===== src/rtl/voice_allocator_if.sv =====
// Note-event request channel: one note-on/note-off per valid/ready handshake.
interface voice_allocator_if #(
    parameter int NOTE_BITS     = 7,
    parameter int FREQ_RES_BITS = 16,
    parameter int VOLUME_BITS   = 8
);
    logic                     req_valid;
    logic                     req_ready;
    logic                     req_on;
    logic [NOTE_BITS-1:0]     req_note;
    logic [FREQ_RES_BITS-1:0] req_freq;
    logic [VOLUME_BITS-1:0]   req_vel;

    modport master (output req_valid, req_on, req_note, req_freq, req_vel, input req_ready);
    modport slave  (input req_valid, req_on, req_note, req_freq, req_vel, output req_ready);
endinterface


===== src/rtl/voice_allocator.sv =====
// Polyphonic voice allocator: maps note events onto NUM_VOICES voice slots
// (retrigger > free > oldest releasing > oldest active steal) and holds
// released voices busy for RELEASE_SAMPLES sample ticks.
module voice_allocator #(
    parameter int NUM_VOICES      = 4,
    parameter int FREQ_RES_BITS   = 16,
    parameter int VOLUME_BITS     = 8,
    parameter int NOTE_BITS       = 7,
    parameter int RELEASE_SAMPLES = 300
) (
    input  logic                                       mclk,
    input  logic                                       rst,
    input  logic                                       pblrc,
    voice_allocator_if.slave                           req,
    output logic [NUM_VOICES-1:0]                      voice_gate,
    output logic [NUM_VOICES-1:0][FREQ_RES_BITS-1:0]   voice_freq,
    output logic [NUM_VOICES-1:0][VOLUME_BITS-1:0]     voice_volume,
    output logic                                       steal
);
    localparam int IDX_W = (NUM_VOICES > 1) ? $clog2(NUM_VOICES) : 1;
    localparam int CNT_W = $clog2(RELEASE_SAMPLES + 1);
    localparam logic [CNT_W-1:0] REL_LOAD = CNT_W'(RELEASE_SAMPLES);
    localparam logic [IDX_W-1:0] LAST_IDX = IDX_W'(NUM_VOICES - 1);

    typedef enum logic [1:0] {V_FREE = 2'd0, V_ACTIVE = 2'd1, V_RELEASE = 2'd2} vstate_t;
    typedef enum logic [1:0] {IDLE, SCAN, COMMIT, GATE} fsm_t;

    fsm_t                                 state;
    vstate_t                              vst [NUM_VOICES];
    logic [NUM_VOICES-1:0][NOTE_BITS-1:0] note;
    logic [NUM_VOICES-1:0][CNT_W-1:0]     rel_cnt;
    logic [NUM_VOICES-1:0][IDX_W-1:0]     age;

    // latched event
    logic                     ev_on;
    logic [NOTE_BITS-1:0]     ev_note;
    logic [FREQ_RES_BITS-1:0] ev_freq;
    logic [VOLUME_BITS-1:0]   ev_vel;

    // scan cursor and accumulated candidates
    logic [IDX_W-1:0] scan_idx;
    logic             m_found, f_found, r_found, a_found;
    logic [IDX_W-1:0] m_idx, f_idx, r_idx, a_idx;
    logic [IDX_W-1:0] tgt_idx;

    logic             pblrc_d;
    logic             tick;
    logic [IDX_W-1:0] on_tgt;
    logic             on_steal;

    assign req.req_ready = (state == IDLE);
    assign tick          = pblrc & ~pblrc_d;

    // Remember last pblrc level so only its rising edge counts as a sample tick.
    always_ff @(posedge mclk or posedge rst) begin
        if (rst) pblrc_d <= 1'b0;
        else     pblrc_d <= pblrc;
    end

    // Note-on target selection from the accumulated candidates.
    always_comb begin
        on_tgt   = a_idx;
        on_steal = 1'b1;
        if (m_found) begin
            on_tgt   = m_idx;
            on_steal = 1'b0;
        end else if (f_found) begin
            on_tgt   = f_idx;
            on_steal = 1'b0;
        end else if (r_found) begin
            on_tgt   = r_idx;
            on_steal = 1'b0;
        end
    end

    // Controller FSM plus voice bank; release countdown runs every cycle and
    // COMMIT writes are placed after it so they win on the target voice.
    always_ff @(posedge mclk or posedge rst) begin
        if (rst) begin
            state        <= IDLE;
            scan_idx     <= '0;
            ev_on        <= 1'b0;
            ev_note      <= '0;
            ev_freq      <= '0;
            ev_vel       <= '0;
            m_found      <= 1'b0;
            f_found      <= 1'b0;
            r_found      <= 1'b0;
            a_found      <= 1'b0;
            m_idx        <= '0;
            f_idx        <= '0;
            r_idx        <= '0;
            a_idx        <= '0;
            tgt_idx      <= '0;
            steal        <= 1'b0;
            voice_gate   <= '0;
            voice_freq   <= '0;
            voice_volume <= '0;
            note         <= '0;
            rel_cnt      <= '0;
            for (int i = 0; i < NUM_VOICES; i++) begin
                vst[i] <= V_FREE;
                age[i] <= IDX_W'(i);
            end
        end else begin
            steal <= 1'b0;
            for (int i = 0; i < NUM_VOICES; i++) begin
                if (tick && vst[i] == V_RELEASE) begin
                    if (rel_cnt[i] <= CNT_W'(1)) begin
                        rel_cnt[i] <= '0;
                        vst[i]     <= V_FREE;
                    end else begin
                        rel_cnt[i] <= rel_cnt[i] - CNT_W'(1);
                    end
                end
            end
            case (state)
                IDLE: begin
                    if (req.req_valid) begin
                        ev_on    <= req.req_on;
                        ev_note  <= req.req_note;
                        ev_freq  <= req.req_freq;
                        ev_vel   <= req.req_vel;
                        scan_idx <= '0;
                        m_found  <= 1'b0;
                        f_found  <= 1'b0;
                        r_found  <= 1'b0;
                        a_found  <= 1'b0;
                        state    <= SCAN;
                    end
                end
                SCAN: begin
                    if (vst[scan_idx] != V_FREE && note[scan_idx] == ev_note && !m_found) begin
                        m_found <= 1'b1;
                        m_idx   <= scan_idx;
                    end
                    if (vst[scan_idx] == V_FREE && !f_found) begin
                        f_found <= 1'b1;
                        f_idx   <= scan_idx;
                    end
                    if (vst[scan_idx] == V_RELEASE && (!r_found || age[scan_idx] > age[r_idx])) begin
                        r_found <= 1'b1;
                        r_idx   <= scan_idx;
                    end
                    if (vst[scan_idx] == V_ACTIVE && (!a_found || age[scan_idx] > age[a_idx])) begin
                        a_found <= 1'b1;
                        a_idx   <= scan_idx;
                    end
                    if (scan_idx == LAST_IDX) state <= COMMIT;
                    else                      scan_idx <= scan_idx + IDX_W'(1);
                end
                COMMIT: begin
                    tgt_idx <= on_tgt;
                    if (ev_on) begin
                        voice_freq[on_tgt]   <= ev_freq;
                        voice_volume[on_tgt] <= ev_vel;
                        note[on_tgt]         <= ev_note;
                        vst[on_tgt]          <= V_ACTIVE;
                        rel_cnt[on_tgt]      <= '0;
                        voice_gate[on_tgt]   <= 1'b0;
                        steal                <= on_steal;
                        for (int j = 0; j < NUM_VOICES; j++)
                            if (age[j] < age[on_tgt]) age[j] <= age[j] + IDX_W'(1);
                        age[on_tgt] <= '0;
                    end else if (m_found && vst[m_idx] == V_ACTIVE) begin
                        voice_gate[m_idx] <= 1'b0;
                        vst[m_idx]        <= V_RELEASE;
                        rel_cnt[m_idx]    <= REL_LOAD;
                    end
                    state <= GATE;
                end
                GATE: begin
                    if (ev_on) voice_gate[tgt_idx] <= 1'b1;
                    state <= IDLE;
                end
                default: state <= IDLE;
            endcase
        end
    end
endmodule


===== src/flat_wrapper.sv =====
// flat-port wrapper written by rule: the top's interface ports become plain ports
module voice_allocator_flat 
#(
    parameter int NUM_VOICES      = 4,
    parameter int FREQ_RES_BITS   = 16,
    parameter int VOLUME_BITS     = 8,
    parameter int NOTE_BITS       = 7,
    parameter int RELEASE_SAMPLES = 300
)
  (mclk, rst, pblrc, voice_gate, voice_freq, voice_volume, steal, req_req_valid, req_req_on, req_req_note, req_req_freq, req_req_vel, req_req_ready);
  voice_allocator_if #(.NOTE_BITS(NOTE_BITS), .FREQ_RES_BITS(FREQ_RES_BITS), .VOLUME_BITS(VOLUME_BITS)) req_i ();
  input  logic mclk;
  input  logic rst;
  input  logic pblrc;
  output logic [NUM_VOICES-1:0] voice_gate;
  output logic [NUM_VOICES-1:0][FREQ_RES_BITS-1:0] voice_freq;
  output logic [NUM_VOICES-1:0][VOLUME_BITS-1:0] voice_volume;
  output logic steal;
  input wire logic [$bits(req_i.req_valid)-1:0] req_req_valid;
  input wire logic [$bits(req_i.req_on)-1:0] req_req_on;
  input wire logic [$bits(req_i.req_note)-1:0] req_req_note;
  input wire logic [$bits(req_i.req_freq)-1:0] req_req_freq;
  input wire logic [$bits(req_i.req_vel)-1:0] req_req_vel;
  output wire logic [$bits(req_i.req_ready)-1:0] req_req_ready;
  assign req_i.req_valid = req_req_valid;
  assign req_i.req_on = req_req_on;
  assign req_i.req_note = req_req_note;
  assign req_i.req_freq = req_req_freq;
  assign req_i.req_vel = req_req_vel;
  assign req_req_ready = req_i.req_ready;
  voice_allocator #(.NUM_VOICES(NUM_VOICES), .FREQ_RES_BITS(FREQ_RES_BITS), .VOLUME_BITS(VOLUME_BITS), .NOTE_BITS(NOTE_BITS), .RELEASE_SAMPLES(RELEASE_SAMPLES)) u_core (.mclk(mclk), .rst(rst), .pblrc(pblrc), .req(req_i), .voice_gate(voice_gate), .voice_freq(voice_freq), .voice_volume(voice_volume), .steal(steal));
endmodule

===== config.mk =====
export PLATFORM = asap7
export DESIGN_NAME = voice_allocator_flat
export DESIGN_NICKNAME = d
export VERILOG_FILES = /design/src/rtl/voice_allocator_if.sv /design/src/rtl/voice_allocator.sv /design/src/flat_wrapper.sv
export SDC_FILE = /design/constraint.sdc
export NUM_CORES = 1
export LEC_CHECK = 0
export BUFFER_PORTS_ARGS = -buffer_cell BUFx2_ASAP7_75t_R
export CORE_MARGIN = 1.2
export CORE_UTILIZATION = 45
export CORNER = BC
export DETAILED_ROUTE_END_ITERATION = 6
export PLACE_DENSITY = 0.65
export SLEW_MARGIN = 20
export SYNTH_ARGS = -nofsm -noshare
export SYNTH_HDL_FRONTEND = slang
export SYNTH_SLANG_ARGS = --single-unit
export TNS_END_PERCENT = 50

===== constraint.sdc =====
# times in ps, capacitances in fF
create_clock -name mclk -period 1010 [get_ports mclk]
set_clock_uncertainty 10 [all_clocks]
set_input_delay 202 -clock mclk [delete_from_list [all_inputs] [get_ports mclk]]
set_output_delay 202 -clock mclk [all_outputs]
set_load 1 [all_outputs]

==> impl_metrics.csv, run 1 <==
group,metric,value,unit
outcome,status,"finished, final reports clean",
grt,grt_first_pass_wirelength,5.21,mm
timing,timing.final.crit_share,0.392,
grt,grtUsageTotal,0.0829,
clock_network,insertion_delay,76,ps
timing,worst_pin_slew,315,ps
setup_path,cp_slowest_cell,"DFFASRHQNx1",
cells_and_area,areaGrowthSynthToFinish,15.6,%
setup_path,worst-path-stages,2,
cells_and_area,drive_gt1_frac,0.331,
yosys,synth-seq-cells,232,
setup_path,required,798,ps
die,io_pins,138,
timing,slew_headroom,0.0157,
setup_path,critPathKind,"flop to output pin",
min_path,min_path_cells,1,
power,power_density,9080,mW/mm2
clock_network,ctsResizeCount,0,
clock_network,cts_root_buf,"BUFx4",
die,die_w,21.8,um
yosys,yosys.area.top_type_share,0.519,
clock_network,path_clk_slew,13,ps
place,dpl.hpwl,2.19,mm
die,die_area,475,um2
routing,drtIter0Drc,186,
timing,rsz0062_at_grt,"no",
yosys,syn_area,169,um2
clock_network,cts_tree,"done",
cells_and_area,nets,1497,
clock_network,cts_buffers,27,
routing,viasPerCell,6.82,
yosys,synth.distinct_cells,38,
yosys,syn_area_per_cell,0.149,um2
die,rows,71,
routing,wire_per_inst,2.01,um
timing,holdWs,29.1,ps
yosys,yosys.area.top_type,"DFFASRHQNx1",
timing,period_needed,396,ps
setup_path,ff2ff_path_depth,7,
yosys,synth.area.top_cells,"DFFASRHQNx1 (52%), OA21x2 (10%), NAND2x1 (9.2%)",
setup_path,worstPathArrival,184,ps
grt,grt-ovfl-total,0,
setup_path,crit_family,"flip-flops",
place,place_area,188,um2
grt,grt_pass1_vias,10000,
routing,drtAntennaViolNets,0,
timing,maxSlewViolCount,0,
clock_network,cts_max_level,1,
routing,drt_pass1_iterations,4,
clock_network,cts_sinks,232,
clock_network,ctsHoldBuffers,0,
setup_path,crit_chain,"AND2x2 > BUFx2",
cells_and_area,fillers,1994,
clock_network,post-cts-setup-buffer-count,0,
yosys,yosys_warnings,1,
power,p_leak,0.0951,uW
min_path,hold_class,"flop to flop",
die,start_util,0.457,
setup_path,start_kind,"flop",
cells_and_area,diodes,0,
yosys,synth-seq-area-share,0.519,
die,core_area,371,um2
clock_network,clockBufferDepth,3,
yosys,synth_cells,1140,
setup_path,cp_slowest_stage_delay,62,ps
timing,fmax,2.53,GHz
die,die_y,21.8,um
setup_path,crit_path_end_kind,"output pin",
routing,routed_wl,3.26,mm
timing,setup-tns-final,0,ps
flow_run,cap_violations,0,
timing,setup_viol,0,
place,port_buffers,137,
setup_path,worst-path-buf-inv,1,
routing,drc,0,
power,peakVddDrop,1900,uV
setup_path,critPathMaxFanout,9,
place,globalplace.congestion,0.559,
routing,via_count,11100,
power,finalPower,1780,uW
cells_and_area,design_area,196,um2
grt,grt_max_degree,130,
timing,final_hold_viol_count,0,
-- cell families (layout without fill, tap and decap cells) --
kind of cell / Yosys count / count (layout) / share of synthesized area
buffers and inverters: 233 / 342 / 0.0773
XOR/XNOR: 25 / 25 / 0.0237
adder cells (fa/ha/maj): 2 / 2 / 0.00155
AND/OR/NAND/NOR: 335 / 335 / 0.176
flip-flops: 232 / 232 / 0.519
other: 1 / 232 / 0.000258
AO/OA/AOI/OAI: 312 / 312 / 0.201
-- layer usage --
layer / global-route usage / share of wire / wire length, um / vias to the layer above
M6: 0 / 0 / 0 / 0
M2: 0.204 / 0.40 / 1300 / 6287
M4: 0.0173 / 0.079 / 259 / 128
M3: 0.164 / 0.48 / 1580 / 558
M7: 0 / 0 / 0 / -
M5: 0.0218 / 0.037 / 121 / 0
M1: - / - / - / 4096
-- synthesized netlist by cell type (all sizes together) --
master	count
AO22	1
TIEHI	1
OR2	5
AO32	3
OAI22	2
AOI221	5
OR4	3
NAND2	179
AND4	14
AOI21	37
NOR3	1
OA22	1
OA21	170
NOR2	11
XOR2	2
DFFASRHQN	232
AO221	1
AND5	3
OR3	16
AO211	2
AND3	51
BUF	84
AOI211	5
MAJ	2
XNOR2	23
AO21	41
OA221	2
OA211	25
OAI21	17
AND2	52
INV	149
-- power by group --
part           total [uW]  leakage [uW]  internal, uW  switching [uW]
combinational         740        0.0623           407             333
sequential            737        0.0267           573             164
clock                 300       0.00609           177             124
-- layout make-up --
type                       instances  area (um2)  area share
sequential                       232        87.9       0.449
multi-input combinational        674        68.3       0.349
timing repair buffer             145        11.4      0.0582
tie                              232        10.1      0.0518
clock buffer                      47        7.10      0.0363
inverter                         149        6.58      0.0336
tap                              142        4.14      0.0212
clock inverter                     1       0.117    0.000596
-- flip-flops by register name (all words and copies together) (netlist names), 4 cells and up --
register	count
u_core.note	28
u_core.vst	8
u_core.age	8
u_core.ev_vel	8
u_core.ev_note	7
u_core.rel_cnt	36
u_core.voice_volume	32
u_core.voice_gate	4
u_core.voice_freq	64
u_core.ev_freq	16
-- metrics by stage --
step,std cells,utilization,worst slack [ps]
finish,1622,0.528,614
floorplan,1371,-,195
detailed placement,1571,0.506,621
global placement,1571,0.506,623
global route,1622,0.528,605
CTS,1619,0.526,611
-- cells in the final DEF, fill, tap and decap left out, types with 3 or more instances in the layout --
master and n:
AND3x1 45, BUFx8 32, AO21x1 40, AOI21x1 37
TIEHIx1 232, OAI21x1 17, AOI221x1 5, AO32x1 3
BUFx3 4, DFFASRHQNx1 232, XNOR2x2 23, AND2x2 50
AND3x2 6, OR4x1 3, BUFx4 3, AND4x1 14
BUFx2 147, OA211x2 25, OR3x1 16, AND5x1 3
NOR2x1 11, OR2x2 5, INVx1 146, AOI211x1 5
NAND2x1 178, OA21x2 170
-- final timing paths --
| path | endpoint | from | slack, ps |
|---|---|---|---|
| max in group asynchronous | u_core.voice_freq[6] | rst | 711 |
| setup reg to reg | u_core.voice_volume[26] | u_core.r_found | 643 |
| hold / removal | u_core.note[14] | u_core.note[14] | 29 |
| setup / recovery | req_req_ready | u_core.state[0] | 614 |
| min in group asynchronous | u_core.steal | rst | 136 |
| hold reg to reg | u_core.note[14] | u_core.note[14] | 29 |
Note: power is estimated with default switching activity, not from simulation.
==> run 2: changes to the inputs <==
- ABC_AREA: unset -> 1
- clock period: 1010 -> 390 ps (I/O delays scaled with it)
==> run 2 against run 1 <==
Net effect:
- count of clock-buffer cells in the layout decreased by 8
- first-iteration DRC count increased by 48%
- combinational power increased to 2.7 times the previous value
- global-route usage increased by 0.82 points
- area after synthesis increased by 2.9%
- hold slack got worse by 24 ps
- sequential share of layout area decreased by 1.6 points
- synthesized cell count increased by 7.9%
- routed wire length increased by 13%
- critical endpoint is now u_core.note[6]
- largest power group unchanged
==> impl_metrics.csv, run 2 <==
group,metric,value,unit
power,peakVddDrop,4990,uV
setup_path,worstPathArrival,357,ps
yosys,ys.flop_type,"DFFASRHQNx1",
timing,timing.final.crit_share,0.788,
timing,setup-tns-final,0,ps
timing,maxSlewViolCount,0,
flow_run,cap_violations,0,
yosys,synth.most_common_cell,"DFFASRHQNx1",
timing,fin_ws,82.8,ps
yosys,yosys-top-cells-count,"DFFASRHQNx1 (232), AO21x1 (211), INVx1 (195), NOR2x1 (168), AND3x1 (79)",
cells_and_area,top_register,"u_core.voice_freq",
yosys,synth-async-reset-ratio,1.00,
place,dpl.hpwl,2.58,mm
setup_path,ff2ff_path_depth,7,
die,die_w,22.1,um
die,die_area,487,um2
grt,grt_max_degree,85,
timing,slew_headroom,0.367,
clock_network,cts_root_buf,"BUFx4",
routing,wl_m2,1.42,mm
power,p_leak,0.0954,uW
cells_and_area,reg_top3,"u_core.voice_freq: 64 flops, u_core.rel_cnt: 36 flops, u_core.voice_volume: 32 flops",
setup_path,crit_chain,"OAI21x1 > AOI21x1 > NOR2x2 > INVx2 > AND3x4 > BUFx6f > AO21x2",
grt,grtUsageTotal,0.0911,
die,die_y,22.1,um
power,power_density,21000,mW/mm2
yosys,yosys.area.top_type,"DFFASRHQNx1",
yosys,synth.area.top_cells,"DFFASRHQNx1 (50%), AO21x1 (11%), NOR2x1 (8.4%)",
timing,setup_viol,0,
cells_and_area,finalNonFillerCells,1762,
timing,final_hold_viol_count,0,
die,rows,72,
clock_network,cts_tree,"done",
cells_and_area,largest_reg_flops,64,
cells_and_area,drive_gt1_frac,0.203,
clock_network,cts_max_level,1,
cells_and_area,design_area,203,um2
yosys,yosys_warnings,1,
routing,viasPerCell,6.79,
routing,drc,0,
grt,grt-ovfl-total,0,
yosys,yosys.area.top_type_share,0.505,
clock_network,cts_sinks,232,
yosys,syn_area,174,um2
timing,fmax,3.26,GHz
die,start_util,0.457,
setup_path,critPathKind,"flop to flop",
grt,grt_first_pass_wirelength,5.79,mm
setup_path,required,440,ps
cells_and_area,diodes,0,
place,globalplace.congestion,0.593,
min_path,min_path_cells,2,
place,dpl_worst_slack,94.3,ps
grt,grt_pass1_vias,10900,
place,place_area,195,um2
setup_path,cp_slowest_cell,"DFFASRHQNx1",
cells_and_area,final_cell_mix,"DFFASRHQNx1 (232), TIEHIx1 (232), AO21x1 (211)",
routing,route.m3.wl,1.78,mm
clock_network,ctsResizeCount,0,
routing,m4WireLength,346,um
outcome,status,"finished, final reports clean",
routing,wire_per_inst,2.10,um
routing,via_count,12000,
setup_path,worst-path-stages,7,
min_path,hold_class,"input port to flop",
clock_network,insertion_delay,76,ps
setup_path,crit_path_end_kind,"flop",
place,dp_cells,1703,
die,core_area,381,um2
yosys,synth-seq-area-share,0.505,
cells_and_area,areaGrowthSynthToFinish,16.5,%
routing,drt_pass1_iterations,4,
routing,routed_wl,3.69,mm
timing,period_needed,307,ps
clock_network,post-cts-setup-buffer-count,0,
yosys,synth.distinct_cells,39,
clock_network,ctsHoldBuffers,2,
clock_network,clockBufferDepth,3,
yosys,synth_cells,1230,
die,io_pins,138,
setup_path,cp_slowest_stage_delay,67,ps
routing,drtIter0Drc,276,
setup_path,crit_family,"compound AO/OA/AOI/OAI gates",
setup_path,worst-path-buf-inv,2,
setup_path,start_kind,"flop",
clock_network,path_clk_slew,12,ps
setup_path,critPathMaxFanout,47,
yosys,syn_area_per_cell,0.142,um2
routing,drtAntennaViolNets,0,
timing,rsz0062_at_grt,"no",
clock_network,cts_buffers,28,
cells_and_area,nets,1644,
place,port_buffers,137,
yosys,synth-seq-cells,232,
timing,worst_pin_slew,202,ps
-- run 2: cell count changes after synthesis, moves of 20 or more --
cell     delta
AND3x1     +30
BUFx2      -38
INVx1      +48
NAND2x1   -118
OA211x2    -20
AO21x1    +171
NOR2x1    +157
OAI21x1    +29
OA21x2    -157
-- run 2: kinds of logic after synthesis --
family                 count (synthesis)  share of synthesized area
XOR/XNOR                              23                     0.0212
AO/OA/AOI/OAI                        339                      0.192
other                                  1                   0.000251
AND/OR/NAND/NOR                      378                      0.200
buffers and inverters                257                     0.0819
flip-flops                           232                      0.505
-- run 2: area by class of cell --
| cell class | instances | area [um2] |
|---|---|---|
| Inverter | 203 | 9.11 |
| Timing Repair Buffer | 171 | 13.3 |
| Clock inverter | 1 | 0.0875 |
| Tap cell | 144 | 4.20 |
| Clock buffer | 39 | 6.11 |
| Multi-Input combinational cell | 740 | 72.0 |
| Sequential cell | 232 | 87.9 |
| Tie cell | 232 | 10.1 |
| Fill cell | 2011 | 178 |
-- run 2: routing by layer --
| metal | vias to the layer above | part of all wire | global-route usage |
|---|---|---|---|
| M6 | 0 | 0 | 0 |
| M2 | 6701 | 0.38 | 0.221 |
| M4 | 131 | 0.094 | 0.0249 |
| M1 | 4434 | - | - |
| M3 | 692 | 0.48 | 0.182 |
| M5 | 0 | 0.039 | 0.0191 |
| M7 | - | 0 | 0 |
-- run 2: worst paths after layout --
kind	slack [ps]	endpoint	start
worst max-delay path	83	u_core.note[6]	u_core.m_found
worst min register to register	30	u_core.a_found	u_core.a_found
max in group asynchronous	231	u_core.voice_volume[30]	rst
worst max register to register	83	u_core.note[6]	u_core.m_found
min in group asynchronous	13	u_core.rel_cnt[31]	rst
worst min-delay path	5	u_core.ev_freq[12]	req_req_freq[12]
-- run 2: stage by stage --
stage	util	power, uW	hold WS (ps)
floorplan	-	3220	27.0
global placement	0.513	3550	28.7
detailed placement	0.513	3570	29.6
CTS	0.529	4270	0.0478
global route	0.532	4420	0.255
finish	0.532	4260	4.82
-- run 2: where the power goes --
part / leakage [uW] / total [uW] / switching, uW / internal, uW
Combinational: 0.0647 / 2020 / 1120 / 906
Clock: 0.00528 / 705 / 306 / 399
Sequential: 0.0253 / 1530 / 278 / 1250
Total: 0.0954 / 4260 / 1700 / 2560
